The PDK used here is IHP SG13G2 with a modified .lib file: the timing, capacitance and power values were changed, while the .lef, .gds and wire RC files are unchanged. All results below are for the modified .lib, and differ from what the original PDK gives.

==> src/rtl/codec_tdm_port.sv <==
// TDM serial port to the AK4619 codec: BICK/LRCK generation, 4-slot ADC capture, 4-slot DAC shift-out.
// Build option CODEC_LOOPBACK_EN: the rx path samples the internal sdin register instead of sdout.

module codec_tdm_port #(
  parameter int unsigned W         = 16,
  parameter int unsigned SLOT_BITS = 32,
  parameter int unsigned N_SLOTS   = 4,
  parameter int unsigned BCLK_DIV  = 4
) (
  input  logic         clk,
  input  logic         rst,
  output logic         bick,
  output logic         lrck,
  output logic         sdin,
  input  logic         sdout,
  output logic         sample_clk,
  input  logic [W-1:0] dac0,
  input  logic [W-1:0] dac1,
  input  logic [W-1:0] dac2,
  input  logic [W-1:0] dac3,
  output logic [W-1:0] adc0,
  output logic [W-1:0] adc1,
  output logic [W-1:0] adc2,
  output logic [W-1:0] adc3
);

  localparam int unsigned FRAME = N_SLOTS * SLOT_BITS;
  localparam int unsigned BW    = $clog2(FRAME);
  localparam int unsigned DW    = $clog2(BCLK_DIV);
  localparam int unsigned FW    = N_SLOTS * W;
  localparam int unsigned IW    = $clog2(FW);

  localparam logic [DW-1:0] DIV_LAST = DW'(BCLK_DIV - 1);
  localparam logic [DW-1:0] DIV_HALF = DW'(BCLK_DIV / 2);
  localparam logic [DW-1:0] DIV_RISE = DW'(BCLK_DIV / 2 - 1);
  localparam logic [BW-1:0] BIT_LAST = BW'(FRAME - 1);
  localparam logic [BW-1:0] BIT_HALF = BW'(FRAME / 2);

  logic [DW-1:0] div_cnt, div_nxt;
  logic [BW-1:0] bit_cnt, bit_nxt;
  logic          fall_ev, rise_ev, frame_start;
  logic [FW-1:0] dac_frame, tx_frame, tx_src, rx_frame, rx_nxt;
  logic [IW:0]   tx_map, rx_map;
  logic          rx_din;

  // Wire bit b -> {valid, index into packed slot frame}; slot s occupies [s*W +: W], MSB first.
  function automatic logic [IW:0] map_bit(input logic [BW-1:0] b);
    int unsigned bi, s, k;
    bi = 32'(b);
    s  = bi / SLOT_BITS;
    k  = bi % SLOT_BITS;
    if (k < W) map_bit = {1'b1, IW'(s * W + W - 1 - k)};
    else       map_bit = '0;
  endfunction

`ifdef CODEC_LOOPBACK_EN
  assign rx_din = sdin;
`else
  assign rx_din = sdout;
`endif

  assign dac_frame = {dac3, dac2, dac1, dac0};

  always_comb begin
    fall_ev     = (div_cnt == DIV_LAST);
    rise_ev     = (div_cnt == DIV_RISE);
    div_nxt     = fall_ev ? '0 : div_cnt + DW'(1);
    bit_nxt     = (bit_cnt == BIT_LAST) ? '0 : bit_cnt + BW'(1);
    frame_start = fall_ev && (bit_nxt == '0);
    // bit 0 of a new frame must come straight from dac, the frame register loads on the same edge
    tx_src      = frame_start ? dac_frame : tx_frame;
    tx_map      = map_bit(bit_nxt);
    rx_map      = map_bit(bit_cnt);
    rx_nxt      = rx_frame;
    if (rx_map[IW]) rx_nxt[rx_map[IW-1:0]] = rx_din;
  end

  always_ff @(posedge clk or posedge rst) begin
    if (rst) begin
      div_cnt    <= '0;
      bit_cnt    <= BIT_LAST;
      bick       <= 1'b0;
      lrck       <= 1'b0;
      sample_clk <= 1'b0;
      sdin       <= 1'b0;
      tx_frame   <= '0;
      rx_frame   <= '0;
      adc0       <= '0;
      adc1       <= '0;
      adc2       <= '0;
      adc3       <= '0;
    end else begin
      div_cnt <= div_nxt;
      bick    <= (div_nxt >= DIV_HALF);
      if (fall_ev) begin
        bit_cnt    <= bit_nxt;
        lrck       <= (bit_nxt < BIT_HALF);
        sample_clk <= (bit_nxt < BIT_HALF);
        sdin       <= tx_map[IW] ? tx_src[tx_map[IW-1:0]] : 1'b0;
        if (frame_start) tx_frame <= dac_frame;
      end
      if (rise_ev) begin
        rx_frame <= rx_nxt;
        // copy includes the bit sampled this edge, so W == SLOT_BITS also works
        if (bit_cnt == BIT_LAST) begin
          adc0 <= rx_nxt[0*W +: W];
          adc1 <= rx_nxt[1*W +: W];
          adc2 <= rx_nxt[2*W +: W];
          adc3 <= rx_nxt[3*W +: W];
        end
      end
    end
  end

endmodule

==> config.mk <==
export PLATFORM = ihp-sg13g2
export DESIGN_NAME = codec_tdm_port
export DESIGN_NICKNAME = d
export VERILOG_FILES = /design/src/rtl/codec_tdm_port.sv
export SDC_FILE = /design/constraint.sdc
export NUM_CORES = 1
export LEC_CHECK = 0
export BUFFER_PORTS_ARGS = -buffer_cell sg13g2_buf_2
export CAP_MARGIN = 20
export CORE_MARGIN = 25
export CORE_UTILIZATION = 53
export CTS_CLUSTER_DIAMETER = 30
export DETAILED_ROUTE_END_ITERATION = 12
export GPL_TIMING_DRIVEN = 0
export LIB_FILES = /design/modified/sg13g2_stdcell_typ_1p20V_25C.lib
export PLACE_DENSITY = 0.77
export SLEW_MARGIN = 20
export SYNTH_ARGS = -nofsm -noshare
export SYNTH_HDL_FRONTEND = slang
export SYNTH_SLANG_ARGS = --single-unit
==> constraint.sdc <==
create_clock -name clk -period 4.93 [get_ports clk]
set_input_delay 0.986 -clock clk [delete_from_list [all_inputs] [get_ports clk]]
set_output_delay 0.986 -clock clk [all_outputs]
set_load 0.05 [all_outputs]
==> ihp-sg13g2_excerpts/config.mk <==
# Excerpt of ihp-sg13g2/config.mk
# A value set with ?= is a default, which the design's own settings replace.
export DONT_USE_CELLS += \
sg13g2_lgcp_1 \
sg13g2_sighold \
sg13g2_slgcp_1 \
sg13g2_dfrbp_2
export IO_PLACER_V ?= Metal2
export IO_PLACER_H ?= Metal3
export CORE_MARGIN ?= 17.5
export PLACE_DENSITY ?= 0.65
export MIN_ROUTING_LAYER    ?= Metal2
export MAX_ROUTING_LAYER    ?= Metal5
==> ihp-sg13g2_excerpts/tech.lef <==
# Excerpt of ihp-sg13g2/lef/sg13g2_tech.lef
LAYER Metal1
  TYPE ROUTING ;
  DIRECTION HORIZONTAL ;
  PITCH 0.42 ;
  WIDTH 0.16 ;
END Metal1
LAYER Metal2
  TYPE ROUTING ;
  DIRECTION VERTICAL ;
  PITCH 0.48 ;
  WIDTH 0.20 ;
END Metal2
LAYER Metal3
  TYPE ROUTING ;
  DIRECTION HORIZONTAL ;
  PITCH 0.42 ;
  WIDTH 0.20 ;
END Metal3
LAYER Metal4
  TYPE ROUTING ;
  DIRECTION VERTICAL ;
  PITCH 0.48 ;
  WIDTH 0.20 ;
END Metal4
LAYER Metal5
  TYPE ROUTING ;
  DIRECTION HORIZONTAL ;
  PITCH 0.42 ;
  WIDTH 0.20 ;
END Metal5
# Excerpt of ihp-sg13g2/lef/sg13g2_stdcell.lef
SITE CoreSite
  CLASS CORE ;
  SIZE 0.48 BY 3.78 ;
END CoreSite
==> ihp-sg13g2_excerpts/setRC.tcl <==
# Excerpt of ihp-sg13g2/setRC.tcl
# kohm/um and pF/um, for estimates until the routed wires are extracted.
set_layer_rc -layer Metal2 -resistance 2.53519E-03 -capacitance 1.69121E-04
set_layer_rc -layer Metal3 -resistance 1.54329E-03 -capacitance 1.82832E-04
set_layer_rc -layer Metal4 -resistance 6.31424E-04 -capacitance 1.66454E-04
set_layer_rc -layer Metal5 -resistance 6.84051E-04 -capacitance 8.57431E-05
set_wire_rc -signal -resistance 2.07259E-03 -capacitance 1.73072E-04
set_wire_rc -clock -resistance 2.48603E-03 -capacitance 1.44812E-04
==> ihp-sg13g2_excerpts/modified/cells.lib <==
/* modified .lib (not the original values) */
/* Excerpt of the modified library that the flow read. Cells: for some kinds of gate, the type with
   the most total area after synthesis (run 1). It also covers part of the worst setup path after
   synthesis (run 1). Delay tables are given for some arcs of that path, cut to the rows and columns
   near its slews and loads. Where several tables fit an arc's edges, the slowest sets its delay;
   tables that set no delay on this path are left out. Further tables are examples, with their first
   few index points only. Other cells, attributes and tables are omitted. */
/* /design/modified/sg13g2_stdcell_typ_1p20V_25C.lib (modified) */
library (sg13g2_stdcell_typ_1p20V_25C) {
  delay_model : table_lookup;
  capacitive_load_unit (1,pf);
  leakage_power_unit : "1pW";
  time_unit : "1ns";
  voltage_unit : "1V";
  nom_voltage : 1.2;
  power_lut_template (POWER_7x7ds1) {
    variable_1 : input_transition_time;
    variable_2 : total_output_net_capacitance;
  }
  lu_table_template (TIMING_DELAY_7x7ds1) {
    variable_1 : input_net_transition;
    variable_2 : total_output_net_capacitance;
  }
  power_lut_template (passive_POWER_7x1ds1) {
    variable_1 : input_transition_time;
  }
  cell (sg13g2_a21oi_1) {
    area : 9.072;
    cell_leakage_power : 216.362;
    pin (Y) {
      direction : "output";
      function : "!((A1*A2)+B1)";
      max_capacitance : 0.3;
    }
    pin (A1) {
      direction : "input";
      capacitance : 0.00298378;
    }
    pin (A2) {
      direction : "input";
      capacitance : 0.003019;
    }
    pin (B1) {
      direction : "input";
      capacitance : 0.00284951;
    }
  }
  cell (sg13g2_a22oi_1) {
    area : 10.8486;
    pin (Y) {
      direction : "output";
      function : "!((A1*A2)+(B1*B2))";
      max_capacitance : 0.3;
      timing () {
        related_pin : "B1";
        timing_sense : negative_unate;
        timing_type : combinational;
        when : "(A1 * !A2)";
        cell_rise (TIMING_DELAY_7x7ds1) {
          index_1 ("0.0186, 0.0966, 0.174");
          index_2 ("0.001, 0.0234");
          values ( \
            "0.0541616, 0.179821", \
            "0.0832139, 0.213966", \
            "0.10303, 0.246652" \
          );
        }
      }
    }
    pin (A1) {
      direction : "input";
      capacitance : 0.00307257;
    }
    pin (A2) {
      direction : "input";
      capacitance : 0.00306473;
    }
    pin (B1) {
      direction : "input";
      capacitance : 0.00300749;
    }
    pin (B2) {
      direction : "input";
      capacitance : 0.00298524;
    }
  }
  cell (sg13g2_and2_1) {
    area : 9.072;
    cell_leakage_power : 200.911;
    pin (X) {
      direction : "output";
      function : "(A*B)";
      max_capacitance : 0.3;
    }
    pin (A) {
      direction : "input";
      capacitance : 0.00221203;
    }
    pin (B) {
      direction : "input";
      capacitance : 0.00220642;
    }
  }
  cell (sg13g2_and4_1) {
    area : 14.5152;
    pin (X) {
      direction : "output";
      function : "(A*B*C*D)";
      max_capacitance : 0.3;
      timing () {
        related_pin : "D";
        timing_sense : positive_unate;
        timing_type : combinational;
        cell_rise (TIMING_DELAY_7x7ds1) {
          index_1 ("0.0186, 0.0966, 0.174");
          index_2 ("0.001, 0.0234");
          values ( \
            "0.149446, 0.238091", \
            "0.179352, 0.268407", \
            "0.201317, 0.291492" \
          );
        }
      }
    }
    pin (A) {
      direction : "input";
      capacitance : 0.0020617;
    }
    pin (B) {
      direction : "input";
      capacitance : 0.00217134;
    }
    pin (C) {
      direction : "input";
      capacitance : 0.00216734;
    }
    pin (D) {
      direction : "input";
      capacitance : 0.00217426;
    }
  }
  cell (sg13g2_buf_1) {
    area : 7.2576;
    cell_leakage_power : 238.285;
    pin (X) {
      direction : "output";
      function : "A";
      max_capacitance : 0.3;
      timing () {
        related_pin : "A";
        timing_sense : positive_unate;
        timing_type : combinational;
        cell_rise (TIMING_DELAY_7x7ds1) {
          index_1 ("0.0186, 0.0966");
          index_2 ("0.001, 0.0234, 0.039");
          values ( \
            "0.0427428, 0.0991709, 0.136646", \
            "0.0713579, 0.128336, 0.165872" \
          );
        }
      }
    }
    pin (A) {
      direction : "input";
      capacitance : 0.00183335;
    }
  }
  cell (sg13g2_dfrbpq_1) {
    area : 48.9888;
    cell_leakage_power : 643.25;
    pin (Q) {
      direction : "output";
      function : "IQ";
      max_capacitance : 0.3;
      timing () {
        related_pin : "CLK";
        timing_sense : non_unate;
        timing_type : rising_edge;
        cell_rise (TIMING_DELAY_7x7ds1) {
          index_1 ("0.0186, 0.0966");
          index_2 ("0.001, 0.0234");
          values ( \
            "0.178196, 0.252574", \
            "0.221027, 0.29606" \
          );
        }
      }
    }
    pin (CLK) {
      direction : "input";
      capacitance : 0.0026312;
      internal_power () {
        rise_power (passive_POWER_7x1ds1) {
          index_1 ("0.0186, 0.0966");
          values ( \
            "0.0115991, 0.0111935" \
          );
        }
      }
    }
    pin (D) {
      direction : "input";
      capacitance : 0.00134864;
    }
    pin (RESET_B) {
      direction : "input";
      capacitance : 0.00483233;
    }
    ff (IQ,IQN) {
      clear : "RESET_B'";
      clocked_on : "CLK";
      next_state : "D";
    }
  }
  cell (sg13g2_inv_1) {
    area : 5.4432;
    cell_leakage_power : 80.0141;
    pin (Y) {
      direction : "output";
      function : "!(A)";
      max_capacitance : 0.3;
      timing () {
        related_pin : "A";
        timing_sense : negative_unate;
        timing_type : combinational;
        cell_rise (TIMING_DELAY_7x7ds1) {
          index_1 ("0.0186, 0.0966, 0.174");
          index_2 ("0.001, 0.0234, 0.039");
          values ( \
            "0.0248833, 0.102725, 0.155046", \
            "0.0481984, 0.154129, 0.208534", \
            "0.0598458, 0.194846, 0.255597" \
          );
        }
      }
    }
    pin (A) {
      direction : "input";
      capacitance : 0.00240866;
    }
  }
  cell (sg13g2_mux2_1) {
    area : 18.144;
    cell_leakage_power : 317.777;
    pin (X) {
      direction : "output";
      function : "(!S*A0)+(S*A1)";
      max_capacitance : 0.3;
      timing () {
        related_pin : "A1";
        timing_sense : positive_unate;
        timing_type : combinational;
        cell_fall (TIMING_DELAY_7x7ds1) {
          index_1 ("0.0186, 0.0966");
          index_2 ("0.001, 0.0234, 0.039");
          values ( \
            "0.0979634, 0.173486, 0.211378", \
            "0.129962, 0.206481, 0.24457" \
          );
        }
      }
      internal_power () {
        related_pin : "S";
        rise_power (POWER_7x7ds1) {
          index_1 ("0.0186, 0.0966, 0.174");
          index_2 ("0.001, 0.0234, 0.039");
          values ( \
            "0.0108921, 0.0113488, 0.0113818", \
            "0.0107825, 0.0112161, 0.0112862", \
            "0.0107451, 0.0110937, 0.0111676" \
          );
        }
      }
    }
    pin (A0) {
      direction : "input";
      capacitance : 0.00230786;
    }
    pin (A1) {
      direction : "input";
      capacitance : 0.00239423;
    }
    pin (S) {
      direction : "input";
      capacitance : 0.00419176;
    }
  }
  cell (sg13g2_nand2_1) {
    area : 7.2576;
    cell_leakage_power : 132.43;
    pin (Y) {
      direction : "output";
      function : "!(A*B)";
      max_capacitance : 0.3;
      internal_power () {
        related_pin : "B";
        rise_power (POWER_7x7ds1) {
          index_1 ("0.0186, 0.0966, 0.174");
          index_2 ("0.001, 0.0234");
          values ( \
            "0.00147698, 0.00158869", \
            "0.00136147, 0.00148561", \
            "0.00144956, 0.00143892" \
          );
        }
      }
    }
    pin (A) {
      direction : "input";
      capacitance : 0.00245304;
    }
    pin (B) {
      direction : "input";
      capacitance : 0.0025314;
    }
  }
  cell (sg13g2_nand3_1) {
    area : 9.072;
    pin (Y) {
      direction : "output";
      function : "!(A*B*C)";
      max_capacitance : 0.3;
      timing () {
        related_pin : "B";
        timing_sense : negative_unate;
        timing_type : combinational;
        cell_fall (TIMING_DELAY_7x7ds1) {
          index_1 ("0.0186, 0.0966");
          index_2 ("0.001, 0.0234");
          values ( \
            "0.0682429, 0.241463", \
            "0.101505, 0.285523" \
          );
        }
      }
    }
    pin (A) {
      direction : "input";
      capacitance : 0.0024478;
    }
    pin (B) {
      direction : "input";
      capacitance : 0.00255807;
    }
    pin (C) {
      direction : "input";
      capacitance : 0.00253229;
    }
  }
  cell (sg13g2_nand3b_1) {
    area : 12.7008;
    pin (Y) {
      direction : "output";
      function : "!(!A_N*B*C)";
      max_capacitance : 0.3;
      timing () {
        related_pin : "C";
        timing_sense : negative_unate;
        timing_type : combinational;
        cell_fall (TIMING_DELAY_7x7ds1) {
          index_1 ("0.0186, 0.0966, 0.174");
          index_2 ("0.001, 0.0234, 0.039");
          values ( \
            "0.0771004, 0.251278, 0.370593", \
            "0.109084, 0.290497, 0.410452", \
            "0.13047, 0.323876, 0.445393" \
          );
        }
      }
    }
    pin (A_N) {
      direction : "input";
      capacitance : 0.00188918;
    }
    pin (B) {
      direction : "input";
      capacitance : 0.00252713;
    }
    pin (C) {
      direction : "input";
      capacitance : 0.00254136;
    }
  }
  cell (sg13g2_nand4_1) {
    area : 10.8864;
    pin (Y) {
      direction : "output";
      function : "!(A*B*C*D)";
      max_capacitance : 0.3;
      timing () {
        related_pin : "B";
        timing_sense : negative_unate;
        timing_type : combinational;
        cell_rise (TIMING_DELAY_7x7ds1) {
          index_1 ("0.0186, 0.0966");
          index_2 ("0.001, 0.0234, 0.039");
          values ( \
            "0.0399916, 0.121161, 0.176608", \
            "0.0766554, 0.17686, 0.233684" \
          );
        }
      }
    }
    pin (A) {
      direction : "input";
      capacitance : 0.00244038;
    }
    pin (B) {
      direction : "input";
      capacitance : 0.00255879;
    }
    pin (C) {
      direction : "input";
      capacitance : 0.00257471;
    }
    pin (D) {
      direction : "input";
      capacitance : 0.00254944;
    }
  }
  cell (sg13g2_nor2_1) {
    area : 7.2576;
    cell_leakage_power : 111.947;
    pin (Y) {
      direction : "output";
      function : "!(A+B)";
      max_capacitance : 0.3;
      timing () {
        related_pin : "A";
        timing_sense : negative_unate;
        timing_type : combinational;
        cell_rise (TIMING_DELAY_7x7ds1) {
          index_1 ("0.0186, 0.0966");
          index_2 ("0.001, 0.0234, 0.039");
          values ( \
            "0.0461427, 0.190209, 0.288966", \
            "0.0721717, 0.224444, 0.323533" \
          );
        }
      }
    }
    pin (A) {
      direction : "input";
      capacitance : 0.00304068;
    }
    pin (B) {
      direction : "input";
      capacitance : 0.00291906;
    }
  }
  cell (sg13g2_o21ai_1) {
    area : 9.072;
    cell_leakage_power : 254.546;
    pin (Y) {
      direction : "output";
      function : "!((A1+A2)*B1)";
      max_capacitance : 0.3;
      timing () {
        related_pin : "A1";
        timing_sense : negative_unate;
        timing_type : combinational;
        cell_rise (TIMING_DELAY_7x7ds1) {
          index_1 ("0.0186, 0.0966, 0.174");
          index_2 ("0.001, 0.0234");
          values ( \
            "0.0888992, 0.297424", \
            "0.126813, 0.340523", \
            "0.151466, 0.377407" \
          );
        }
      }
    }
    pin (A1) {
      direction : "input";
      capacitance : 0.00357384;
    }
    pin (A2) {
      direction : "input";
      capacitance : 0.00354104;
    }
    pin (B1) {
      direction : "input";
      capacitance : 0.00340221;
    }
  }
  cell (sg13g2_or2_1) {
    area : 9.072;
    cell_leakage_power : 249.322;
    pin (X) {
      direction : "output";
      function : "(A+B)";
      max_capacitance : 0.3;
      timing () {
        related_pin : "A";
        timing_sense : positive_unate;
        timing_type : combinational;
        cell_rise (TIMING_DELAY_7x7ds1) {
          index_1 ("0.0186, 0.0966, 0.174");
          index_2 ("0.001, 0.0234");
          values ( \
            "0.0512937, 0.11133", \
            "0.0851127, 0.145625", \
            "0.106922, 0.168226" \
          );
        }
      }
    }
    pin (A) {
      direction : "input";
      capacitance : 0.00222187;
    }
    pin (B) {
      direction : "input";
      capacitance : 0.00206741;
    }
  }
  cell (sg13g2_xnor2_1) {
    area : 14.5152;
    cell_leakage_power : 315.523;
    pin (Y) {
      direction : "output";
      function : "!(A^B)";
      max_capacitance : 0.3;
      timing () {
        related_pin : "A";
        timing_sense : non_unate;
        timing_type : combinational;
        cell_rise (TIMING_DELAY_7x7ds1) {
          index_1 ("0.0186, 0.0966");
          index_2 ("0.001, 0.0234");
          values ( \
            "0.0587478, 0.201328", \
            "0.0884928, 0.23607" \
          );
        }
      }
    }
    pin (A) {
      direction : "input";
      capacitance : 0.00494718;
    }
    pin (B) {
      direction : "input";
      capacitance : 0.00447771;
    }
  }
}
(results with the modified .lib)
# After elaboration in Yosys (flattened, before gate mapping)
# Index checks and enable logic that the tools add are counted.
dict set report word_totals {
  regBits 204
  in_bits 67
  output_inout_bits 68
  word_cells 45
}
dict set report op_classes {
  addsub 8
  order_cmp 7
  eq_ne 3
  muxes 12
  n_reduce_logical 4
}
# operator n
set op_table {}
lappend op_table {{$mux 64} 2}
lappend op_table {{$bwmux 64} 1}
lappend op_table {{$mux 7} 3}
lappend op_table {{$lt 6x7->1 const B} 2}
lappend op_table {{$add 6x5->6 const B} 2}
lappend op_table {{$sub 6x1->6 const B} 2}
lappend op_table {{$sub 6x6->6} 2}
lappend op_table {{$lt 5x5->1 const B} 2}
lappend op_table {{$add 7x1->7 const B} 1}
lappend op_table {{$eq 7x7->1 const B} 1}
lappend op_table {{$logic_not 7->1} 1}
lappend op_table {{$lt 7x7->1 const B} 1}
lappend op_table {{$bmux 1 s6} 1}
lappend op_table {{$demux 1 s6} 1}
lappend op_table {{$ge 6x1->1 const B} 1}
lappend op_table {{$mux 1} 3}
lappend op_table {{$add 2x1->2 const B} 1}
lappend op_table {{$eq 2x1->1 const B} 1}
lappend op_table {{$eq 2x2->1 const B} 1}
lappend op_table {{$ge 2x2->1 const B} 1}
lappend op_table {{$logic_and 1x1->1} 2}
lappend op_table {{$mux 2} 1}
lappend op_table {{$reduce_and 2->1} 1}

# Logic depth before layout (Yosys ltp)
# Gate-level depths: netlist (run 1).
dict set report depth {
  word_depth 10
  depth_mapped 12
  depth_no_buf 8
}

# Worst setup path after synthesis (run 1)
# OpenSTA, ideal clock, no wires.
dict set report synth_timing {
  path_kind {input to register}
  start {input port dac1[10]}
  end {register sdin}
  setup_time_ps 149
  arrival_ps 1582
  required_ps 4781
  path_slack_ps 3199
  stages 6
  n_path_buf 0
  cell_sequence {mux2_1 -> a22oi_1 -> and4_1 -> nand3b_1 -> nand4_1 -> nand3_1}
}
dict set report synth_between {
  elab_chain_len 4
}
# element line
set synth_lines {}
lappend synth_lines {{start: declaration} 18} ;# input logic [W-1:0] dac1,
lappend synth_lines {{$mux 64} 71} ;# tx_src = frame_start ? dac_frame : tx_frame;
lappend synth_lines {{$bmux 1 s6} 99} ;# sdin <= tx_map[IW] ? tx_src[tx_map[IW-1:0]] : 1'b0;
lappend synth_lines {{$mux 1 (implied by the code)} 99}
lappend synth_lines {{$mux 1} 99}
lappend synth_lines {{end signal: assignment} 99}
lappend synth_lines {{end: declaration} 14} ;# output logic sdin,
# Every way passes these cells. The select of a mux whose other input is x is not followed.
# A chain may end at the register's enable or synchronous reset.

# Worst setup path after layout (run 1)
dict set report layout_timing {
  start {register bit_cnt[0]}
  end {register sdin}
}
dict set report layout_between {
  elab_chain_len 9
  elab_cells_between_ends 14
  classes_between {add/sub (4); order compare (1); eq/ne (1); mux (6); reduce/logical (2)}
}
# element line
set layout_lines {}
lappend layout_lines {{start: declaration} 40} ;# logic [BW-1:0] bit_cnt, bit_nxt;
lappend layout_lines {{start signal: assignment} 96} ;# bit_cnt <= bit_nxt;
lappend layout_lines {{$add 7x1->7 or $eq 7x7->1 (tied branches)} 68} ;# bit_nxt = (bit_cnt == BIT_LAST) ? '0 : bit_cnt + BW'(1);
lappend layout_lines {{$mux 7 (*)} 68}
lappend layout_lines {{$add 6x5->6} 52} ;# if (k < W) map_bit = {1'b1, IW'(s * W + W - 1 - k)};
lappend layout_lines {{$sub 6x1->6} 52}
lappend layout_lines {{$sub 6x6->6} 52}
lappend layout_lines {{$mux 7} 52}
lappend layout_lines {{$bmux 1 s6} 99}
lappend layout_lines {{$mux 1 (implied by the code)} 99}
lappend layout_lines {{$mux 1 (*)} 99}
# Mark *: on every way between the ends. The rest lies on a longest branch, timed or not. The select of a mux whose other input is x is not followed.

# Use of the excerpt's cells after synthesis (run 1)
# cell n total_area_um2
set synth_cells_by_type {}
lappend synth_cells_by_type {dfrbpq_1 203 9944.7}
lappend synth_cells_by_type {mux2_1 236 4282.0}
lappend synth_cells_by_type {nand2_1 138 1001.5}
lappend synth_cells_by_type {buf_1 49 355.6}
lappend synth_cells_by_type {o21ai_1 38 344.7}
lappend synth_cells_by_type {a21oi_1 24 217.7}
lappend synth_cells_by_type {nor2_1 27 196.0}
lappend synth_cells_by_type {a22oi_1 17 184.4}
lappend synth_cells_by_type {nand3_1 16 145.2}
lappend synth_cells_by_type {inv_1 14 76.2}
lappend synth_cells_by_type {xnor2_1 5 72.6}
lappend synth_cells_by_type {nand4_1 6 65.3}
lappend synth_cells_by_type {and2_1 6 54.4}
lappend synth_cells_by_type {or2_1 6 54.4}
lappend synth_cells_by_type {and4_1 3 43.5}
lappend synth_cells_by_type {nand3b_1 3 38.1}
lappend synth_cells_by_type {{types not in the excerpt (21)} 109 1444.3}
lappend synth_cells_by_type {total 900 18520.8}

# Slew, load and delay along the worst setup path after synthesis (run 1)
# OpenSTA, ideal clock, no wires.
dict set report synth_path_start {
  path_kind {input to register}
  input_arrival_ns 0.9860
}
# cell arc edge_in_out in_slew_ns fanout load_pF arc_delay_ns
set synth_arcs {}
lappend synth_arcs {mux2_1 {A1 to X} {fall to fall} 0.0000 2 0.0042 0.1012}
lappend synth_arcs {a22oi_1 {B1 to Y} {fall to rise} 0.0389 1 0.0022 0.0686}
lappend synth_arcs {and4_1 {D to X} {rise to rise} 0.0590 1 0.0026 0.1714}
lappend synth_arcs {nand3b_1 {C to Y} {rise to fall} 0.0414 1 0.0025 0.0981}
lappend synth_arcs {nand4_1 {B to Y} {fall to rise} 0.0683 1 0.0026 0.0702}
lappend synth_arcs {nand3_1 {B to Y} {rise to fall} 0.0550 1 0.0014 0.0866}
dict set report synth_path_end {
  arrival_ns 1.5822
  required_ns 4.7807
  path_slack_ns 3.1986
}

(results with the modified .lib)
==> results.tsv, run 1 <==
metric	value	unit
outcome	complete, no violations	
stdcell_count	1228	
io_buffers	133	
worstMarginPinSlew	0.968	ns
hold_viol	0	
synth_most_common_cell	mux2_1	
path_buf_inv	8	
synth_fp_nets	967	
endpoint_kind	flop	
metal2_length	21.4	mm
syn_area	0.0185	sq mm
die_area	0.0561	sq mm
yosysUniqueCellTypes	37	
track_usage	9.88	%
multi_input_area	0.00762	sq mm
crit_family	buffers and inverters	
regArea	0.00994	sq mm
avgSynthCellArea	20.6	sq um
start_util	53.7	%
rows	49	
first_iter_violations	641	
drive_above_1_share	23.3	%
synth-seq-cells	203	
final_max_slew_viol_count	0	
p_total	5540	uW
finish.instance_area	0.0237	sq mm
drv_fanout	0	
power_density	234	mW/mm^2
vias	7980	
tapCellCount	0	
metal3_length	18.5	mm
synth_ff_type	dfrbpq_1	
setup-tns-final	0	ns
antenna-diode-count	0	
max-vdd-ir-drop	3.92	mV
rsz0062_at_grt	false	
ios	135	
syn_inst	900	
synth_top_area_share	53.7	%
cts_sinks	203	
grt_max_degree	9	
crit_type	reg -> reg	
synth_xor_area_share	0.549	%
setup_violations	0	
core_area	0.0345	sq mm
intPower	4730	uW
fmax	404	MHz
dpl_cell_area	0.0204	sq mm
cp_max_fo	8	
critPathMaxStageDelay	0.24	ns
place_congestion	0.521	
cts_tree	built	
ctsRootBufferMaster	buf_8	
max_cap_violations	0	
clkSlewWorstSetupHoldPaths	0.02	ns
antenna_found_initial	0	
dp_hpwl	31.1	mm
wl_per_cell	34.3	um
clock-skew-final	0.00860	ns
grt-ovfl-total	0	
cp.arrival	2.58	ns
firstDrtPassIters	4	
p_switching	804	uW
routed_wl	42.2	mm
synth-compound-area-share	5.29	%
dr_wl_metal4	2.28	mm
layout.nets	1253	
slew_headroom	61.4	%
cp_slowest_cell	nor4_2	
yosys.area.top_type	dfrbpq_1	
ctsHoldBuffers	0	
yosys-top-cells-area	dfrbpq_1, mux2_1, nand2_1, buf_1, o21ai_1	
grt_pass1_wl	62.3	mm
period_minus_slack	2.48	ns
muxShareOfSynthArea	23.7	%
postLayoutSetupSlackWorst	2.45	ns
htreeDepth	3	
startpoint_type	flop	
fp.dieW	237	um
fp.dieH	237	um
nFillCells	1494	
required	5.04	ns
cts_max_path_buffers	3	
synth_top_cells_by_count	mux2_1, dfrbpq_1, nand2_1	
cts_setup_buffers	0	
place_ws	2.50	ns
ys_warn_count	1	
clk_latency	0.25	ns
placedCellCount	1126	
p_sw_share	14.5	%
combPwrFrac	3.5	%
p_leak	1.59	uW
seq_area_frac_synth	53.7	%
grt_pass1_vias	8247	
cts_made_buffers	58	
cts_resized	0	
timing.critical_path.cells	buf_16 > or4_1 > buf_8 > buf_1 > nor4_2 > buf_8 > buf_16 > buf_1 > buf_8 > buf_1 > mux2_1 > a22oi_1 > nand4_1 > nand4_1 > nand3_1	
area_growth	27.9	%
ant_nets	0	
hold_path.class	reg -> reg	
viasPerCell	6.50	
pwr-share-seq	43.0	%
drc	0	
synth_comb_area_leader	multiplexers	
synthSimpleGateAreaFrac	11.6	%
period_share	50.2	%
clock_power_share	53.5	%
-- metal layers --
layer | vias up | part of all wire [%] | track usage, %
Metal3 | 303 | 44 | 15.4
Metal5 | - | 0.11 | 0
Metal1 | 3908 | - | -
Metal4 | 11 | 5.4 | 0.392
Metal2 | 3758 | 51 | 24.8
-- layout make-up --
| class | instances | share of cell area, % |
|---|---|---|
| repair buffers | 226 | 7.94 |
| flip-flops and latches | 203 | 42.0 |
| multi-input cells | 601 | 32.2 |
| plain buffers | 80 | 3.66 |
| clock buffers | 71 | 12.5 |
| inverters | 16 | 0.391 |
| clock inverters | 31 | 1.33 |
-- final timing paths --
kind / slack, ns / end / startpoint / cells past startpoint
min in group asynchronous: 1.14 / rx_frame[57] / rst / 3
max in group asynchronous: 3.27 / rx_frame[32] / rst / 6
worst min register to register: 0.33 / adc1[4] / adc1[4] / 1
worst max-delay path: 2.45 / sdin / bit_cnt[0] / 15
worst max register to register: 2.45 / sdin / bit_cnt[0] / 15
worst min-delay path: 0.33 / adc1[4] / adc1[4] / 1
-- logic make-up after synthesis --
logic type      after synthesis
mux                         241
flops                       203
compound gates               96
simple gates                257
buf+inv                      96
xor+xnor                      7
-- state kept, by name (all words and copies together) (netlist names), 7 cells and up --
signal,flops
adc3,16
bit_cnt,7
adc2,16
adc0,16
adc1,16
rx_frame,64
tx_frame,64
-- stage by stage --
| step | hold WS (ns) | util, % |
|---|---|---|
| after floorplan | 0.299 | - |
| after global placement | 0.317 | 57.2 |
| after detailed placement | 0.321 | 59.2 |
| after CTS | 0.332 | 68.7 |
| after global routing | 0.340 | 68.7 |
| final | 0.332 | 68.7 |
-- power by group through the flow --
stage	clock network, uW	registers [uW]	logic, uW
floorplan	0	2440	82.9
global placement	0	2410	178
detailed placement	0	2390	192
CTS	2970	2380	195
global route	3040	2390	207
finish	2960	2380	194
-- placed cells by master, fill, tap and decap left out, types with 3 or more instances in the layout --
cell type | synthesis | final
a21o_1 | 8 | 8
a21oi_1 | 24 | 24
a221oi_1 | 8 | 8
a22oi_1 | 17 | 17
and2_1 | 6 | 6
and3_1 | 3 | 3
and4_1 | 3 | 3
buf_1 | 49 | 142
buf_16 | 3 | 63
buf_2 | 14 | 147
buf_4 | 9 | 11
buf_8 | 5 | 14
dfrbpq_1 | 203 | 203
inv_1 | 14 | 13
inv_2 | 2 | 13
inv_4 | 0 | 19
mux2_1 | 236 | 236
mux2_2 | 5 | 5
nand2_1 | 138 | 138
nand2b_1 | 10 | 10
nand3_1 | 16 | 16
nand3b_1 | 3 | 3
nand4_1 | 6 | 6
nor2_1 | 27 | 27
nor2_2 | 5 | 5
nor2b_1 | 11 | 11
nor3_1 | 10 | 10
nor3_2 | 3 | 3
o21ai_1 | 38 | 38
or2_1 | 6 | 6
or4_1 | 3 | 3
xnor2_1 | 5 | 5
(Power assumes the default switching activity.)
==> run 2, diff against run 1 <==
==> constraint.sdc (replaced) <==
create_clock -name clk -period 2.15 [get_ports clk]
set_input_delay 0.43 -clock clk [delete_from_list [all_inputs] [get_ports clk]]
set_output_delay 0.43 -clock clk [all_outputs]
set_load 0.05 [all_outputs]
(results with the modified .lib)
==> results.tsv, run 2 (synthesis results as in run 1) <==
metric	value	unit	change
dr_wl_metal4	2.01	mm	-12%
setup_violations	0		unchanged
htreeDepth	3		unchanged
metal2_length	22.0	mm	+3.0%
drive_above_1_share	24.5	%	+1.2 points
ios	135		unchanged
metal3_length	19.2	mm	+4.0%
layout_common_cells	mux2_1, dfrbpq_1, buf_2		
layout.nets	1264		+0.88%
nFillCells	1459		-2.3%
final_common_cell	mux2_1		
crit_type	reg -> reg		
power_density	541	mW/mm^2	+130%
rsz0062_at_grt	true		
routed_wl	43.2	mm	+2.5%
grt_max_degree	9		unchanged
endpoint_kind	flop		
stdcell_count	1238		+0.81%
worst_hold_slack	0.333	ns	+0.00133 ns
area_growth	29.2	%	
cp_max_fo	8		unchanged
max_cap_violations	0		unchanged
firstDrtPassIters	5		+1
ant_nets	0		unchanged
slew_headroom	76.1	%	+15 points
placedCellCount	1126		unchanged
ctsHoldBuffers	0		unchanged
io_buffers	133		unchanged
hold_path.class	reg -> reg		
hold_viol	0		unchanged
final_max_slew_viol_count	0		unchanged
final_core_util	69.4	%	+0.72 points
rows	49		unchanged
period_share	99.0	%	+49 points
clkSlewWorstSetupHoldPaths	0.02	ns	about the same
grt_pass1_vias	8433		+2.3%
regArea	0.00995	sq mm	about the same
reg_top3	rx_frame: 64 flops, tx_frame: 64 flops		
multi_input_area	0.00766	sq mm	+0.52%
hold_path.startpoint	adc1[1]		
place_congestion	0.528		+1.3%
outcome	complete, no violations		
fp.dieH	237	um	unchanged
cts_tree	built		
r2r_start	bit_cnt[0]		
start_util	53.7	%	unchanged
startpoint_type	flop		
first_iter_violations	453		-29%
cts_sinks	203		unchanged
grt-ovfl-total	0		unchanged
crit_start	bit_cnt[0]		
dp_hpwl	31.2	mm	about the same
max-vdd-ir-drop	16.6	mV	+320%
antenna-diode-count	0		unchanged
drc	0		unchanged
setup-tns-final	0	ns	unchanged
required	2.25	ns	-2.79 ns
fp.dieW	237	um	unchanged
cts_made_buffers	61		+5.2%
cts_max_path_buffers	3		unchanged
p_leak	1.57	uW	-0.81%
vias	8036		+0.70%
worstMarginPinSlew	0.599	ns	-0.369 ns
period_minus_slack	2.13	ns	-0.350 ns
track_usage	10.1	%	+0.25 points
wl_per_cell	34.9	um	+1.7%
antenna_found_initial	0		unchanged
grt_pass1_wl	64.0	mm	+2.7%
fmax	470	MHz	+16%
clock-skew-final	0.00599	ns	-0.00261 ns
cp.arrival	2.23	ns	-0.35 ns
clk_latency	0.25	ns	about the same
drv_fanout	0		unchanged
viasPerCell	6.49		-0.11%
core_area	0.0345	sq mm	unchanged
tapCellCount	0		unchanged
ctsRootBufferMaster	buf_8		
die_area	0.0561	sq mm	unchanged
## run 2: cell count changes in the layout (fill, tap and decap cells not counted), sizes merged
cell | before | now
buf | 377 | 394
inv | 47 | 40
## run 2: routing by layer
layer   vias up  part of all wire, %  GRT usage, %
Metal1     3935                    -             -
Metal2     3823                   51          24.8
Metal3      274                   44          16.2
Metal4        4                  4.6         0.541
Metal5        -                0.021             0
## run 2: layout make-up
class	count	share of cell area, %
sequential	203	41.6
multi-input combinational	601	32.0
clock buffer	80	13.2
timing repair buffer	234	8.26
buffer	80	3.62
clock inverter	24	0.970
inverter	16	0.402
## run 2: through the flow
stage | setup slack [ns] | instance area, sq um | power [uW]
after global placement | -0.0856 | 19700 | 5910
after CTS | -0.0153 | 23900 | 12900
final | 0.0224 | 23900 | 13000
after global routing | -0.0819 | 23900 | 13200
after floorplan | 0.427 | 18500 | 5750
after detailed placement | -0.271 | 20400 | 5930
## run 2: critical path, cell delays in order, from the launching register on
cell and delay [ns]:
dfrbpq_2 0.21, buf_16 0.07, or4_1 0.19, buf_8 0.07, buf_4 0.08, nor4_2 0.21
buf_8 0.12, buf_16 0.06, buf_8 0.07, buf_8 0.06, buf_2 0.13, mux2_1 0.20
a22oi_1 0.08, nand4_1 0.19, nand4_1 0.11, nand3_1 0.11
## run 2: report_power, final
group          total, uW  switching, uW  internal (uW)
logic                445            239            206
clock network       7040           1550           5490
registers           5460           48.0           5410
## run 2: path summary, 6_finish.rpt
path / to / slack [ns] / cells past startpoint
worst min register to register: adc1[1] / 0.33 / 1
worst max register to register: sdin / 0.02 / 15
worst min-delay path: adc1[1] / 0.33 / 1
worst max-delay path: sdin / 0.02 / 15
min in group asynchronous: tx_frame[53] / 0.55 / 3
max in group asynchronous: adc0[7] / 1.00 / 6
## run 2: timing repair
action	4_1_cts	5_1_grt
pin swaps	3	5
resized for setup	9	9
gates cloned	0	0
setup buffers	5	3
endpoints found under the setup margin	25	39
==> run 3, diff against run 2 <==
--- a/config.mk
+++ b/config.mk
@@ -7,6 +7,7 @@
 export LEC_CHECK = 0
 export BUFFER_PORTS_ARGS = -buffer_cell sg13g2_buf_2
 export CAP_MARGIN = 20
+export CORE_ASPECT_RATIO = 0.5
 export CORE_MARGIN = 25
 export CORE_UTILIZATION = 53
 export CTS_CLUSTER_DIAMETER = 30
(results with the modified .lib)
==> results.tsv, run 3 (synthesis results as in run 1) <==
metric	value	unit	change
routed_wl	41.9	mm	-3.0%
cts_tree	built		
r2r-end	sdin		
use_metal2	23.8	%	-1.0 points
final_max_slew_viol_count	0		unchanged
layout_common_cells	mux2_1, dfrbpq_1, buf_2		
p_switching	1610	uW	-12%
fp.dieW	314	um	+33%
crit_family	simple AND/OR/NAND/NOR gates		
cts_max_path_buffers	3		unchanged
setup_violations	0		unchanged
slew_headroom	63.9	%	-12 points
max-vdd-ir-drop	19.3	mV	+16%
core_area	0.0339	sq mm	-1.8%
startpoint_type	flop		
final_core_util	67.7	%	-1.6 points
antenna-diode-count	0		unchanged
metal3_usage	14.6	%	-1.6 points
ff2ff_setup_slack	0.008	ns	about the same
ctsRootBufferMaster	buf_8		
timing.critical_path.cells	buf_16 > or4_1 > buf_8 > nor4_2 > buf_8 > buf_16 > buf_16 > buf_8 > buf_16 > mux2_1 > a22oi_1 > nand4_1 > nand4_1 > nand3_1		
clk_latency	0.23	ns	-0.02 ns
combPwrFrac	4.0	%	+0.6 points
dpl_cell_area	0.0204	sq mm	about the same
cp_max_fo	8		unchanged
crit_type	reg -> reg		
hold_path_end	adc1[1]		
firstDrtPassIters	5		unchanged
period_minus_slack	2.14	ns	+0.0142 ns
grt_pass1_vias	8241		-2.3%
p_sw_share	14.6	%	+0.39 points
pwr-share-seq	49.3	%	+7.1 points
rows	34		-31%
cp_slowest_cell	nor4_2		
grtUsagemetal4	0.508	%	-0.033 points
place_congestion	0.500		-5.3%
max_cap_violations	0		unchanged
drv_fanout	0		unchanged
first_iter_violations	567		+25%
grt-ovfl-total	0		unchanged
hold_path.startpoint	adc1[1]		
antenna_found_initial	0		unchanged
critPathMaxStageDelay	0.25	ns	+0.04 ns
drc	0		unchanged
nFillCells	1483		+1.6%
grt_max_degree	9		unchanged
area_growth	23.9	%	
placedCellCount	1124		-0.18%
r2r_start	bit_cnt[0]		
worstMarginPinSlew	0.905	ns	+0.305 ns
final_common_cell	mux2_1		
reg_top3	rx_frame: 64 flops, tx_frame: 64 flops		
finish.instance_area	0.0229	sq mm	-4.1%
ant_nets	0		unchanged
clock_power_share	46.7	%	-7.7 points
fp.dieH	182	um	-23%
worst_hold_slack	0.329	ns	-0.00338 ns
regArea	0.00995	sq mm	unchanged
path_buf_inv	7		-1
clkSlewWorstSetupHoldPaths	0.02	ns	about the same
cts_made_buffers	49		-20%
start_util	54.7	%	+1.0 points
vias	7935		-1.3%
crit_start	bit_cnt[0]		
io_buffers	133		unchanged
cp.arrival	2.22	ns	about the same
whs_path_depth	1		unchanged
die_area	0.0573	sq mm	+2.0%
power_density	483	mW/mm^2	-11%
clock-skew-final	0.00705	ns	+0.00106 ns
track_usage	9.46	%	-0.67 points
ctsHoldBuffers	0		unchanged
grt_pass1_wl	62.9	mm	-1.7%
stdcell_count	1204		-2.7%
outcome	complete, no violations		
intPower	9450	uW	-15%
hold_viol	0		unchanged
htreeDepth	3		unchanged
viasPerCell	6.59		+1.5%
multi_input_area	0.00763	sq mm	-0.38%
top_usage_layer	Metal2		
period_share	99.6	%	+0.66 points
rsz0062_at_grt	true		
hold_path.class	reg -> reg		
p_leak	1.56	uW	-0.93%
fmax	467	MHz	-0.66%
r2r_cells	14		-1
tapCellCount	0		unchanged
required	2.23	ns	-0.02 ns
ios	135		unchanged
endpoint_kind	flop		
cpMostUsedCell	buf_16		
dp_hpwl	31.7	mm	+1.8%
drive_above_1_share	22.5	%	-2.0 points
wl_per_cell	34.8	um	-0.21%
cts_sinks	203		unchanged
layout.nets	1245		-1.5%
run 3: changes by cell type in the layout (fill, tap and decap cells not counted), sizes merged:
cell / before / now
inv: 40 / 38
buf: 394 / 362
run 3: layer usage:
metal | share of wire, % | wire length, um | vias to the layer above
Metal1 | - | - | 3882
Metal2 | 52 | 22000 | 3705
Metal3 | 43 | 17900 | 333
Metal4 | 4.7 | 1990 | 15
Metal5 | 0.28 | 117 | -
run 3: layout make-up:
type | count | share of cell area [%]
Sequential cell | 203 | 43.4
Multi-Input combinational cell | 601 | 33.3
Clock buffer | 55 | 9.48
Timing Repair Buffer | 228 | 8.85
Buffer | 79 | 3.68
Clock inverter | 22 | 0.965
Inverter | 16 | 0.419
run 3: worst reg2reg max path, stage delays in order, from the launching register on:
cell	delay [ns]
dfrbpq_2	0.21
buf_16	0.07
or4_1	0.21
buf_8	0.08
nor4_2	0.25
buf_8	0.13
buf_16	0.06
buf_16	0.06
buf_8	0.06
buf_16	0.06
mux2_1	0.18
a22oi_1	0.11
nand4_1	0.22
nand4_1	0.16
nand3_1	0.13
run 3: power by group through the flow:
| stage | Combinational [uW] | Sequential [uW] | Clock, uW |
|---|---|---|---|
| finish | 440 | 5460 | 5170 |
| global route | 472 | 5470 | 5350 |
| CTS | 443 | 5460 | 5170 |
| detailed placement | 437 | 5490 | 0 |
| global placement | 407 | 5500 | 0 |
| floorplan | 190 | 5560 | 0 |
run 3: worst max-delay path by stage:
stage,end,slack [ns],depth (start not counted)
floorplan,adc0[0],0.43,1
global placement,adc2[2],-0.09,2
detailed placement,sdin,-0.39,15
CTS,sdin,0.00005,11
global route,sdin,-0.09,11
finish,sdin,0.008,14
run 3: through the flow:
stage / power (uW) / setup WS, ns / TNS, ns
2_1_floorplan: 5750 / 0.427 / 0
3_3_place_gp: 5910 / -0.0874 / -7.30
3_5_place_dp: 5930 / -0.385 / -2.10
4_1_cts: 11100 / 0.0000502 / 0
5_1_grt: 11300 / -0.0865 / -0.0865
6_report: 11100 / 0.00820 / 0
run 3: timing repair:
| item | CTS | global route |
|---|---|---|
| setup buffers | 4 | 0 |
| resized for setup | 19 | 4 |
| pin swaps | 7 | 0 |
| setup endpoints to repair | 22 | 12 |
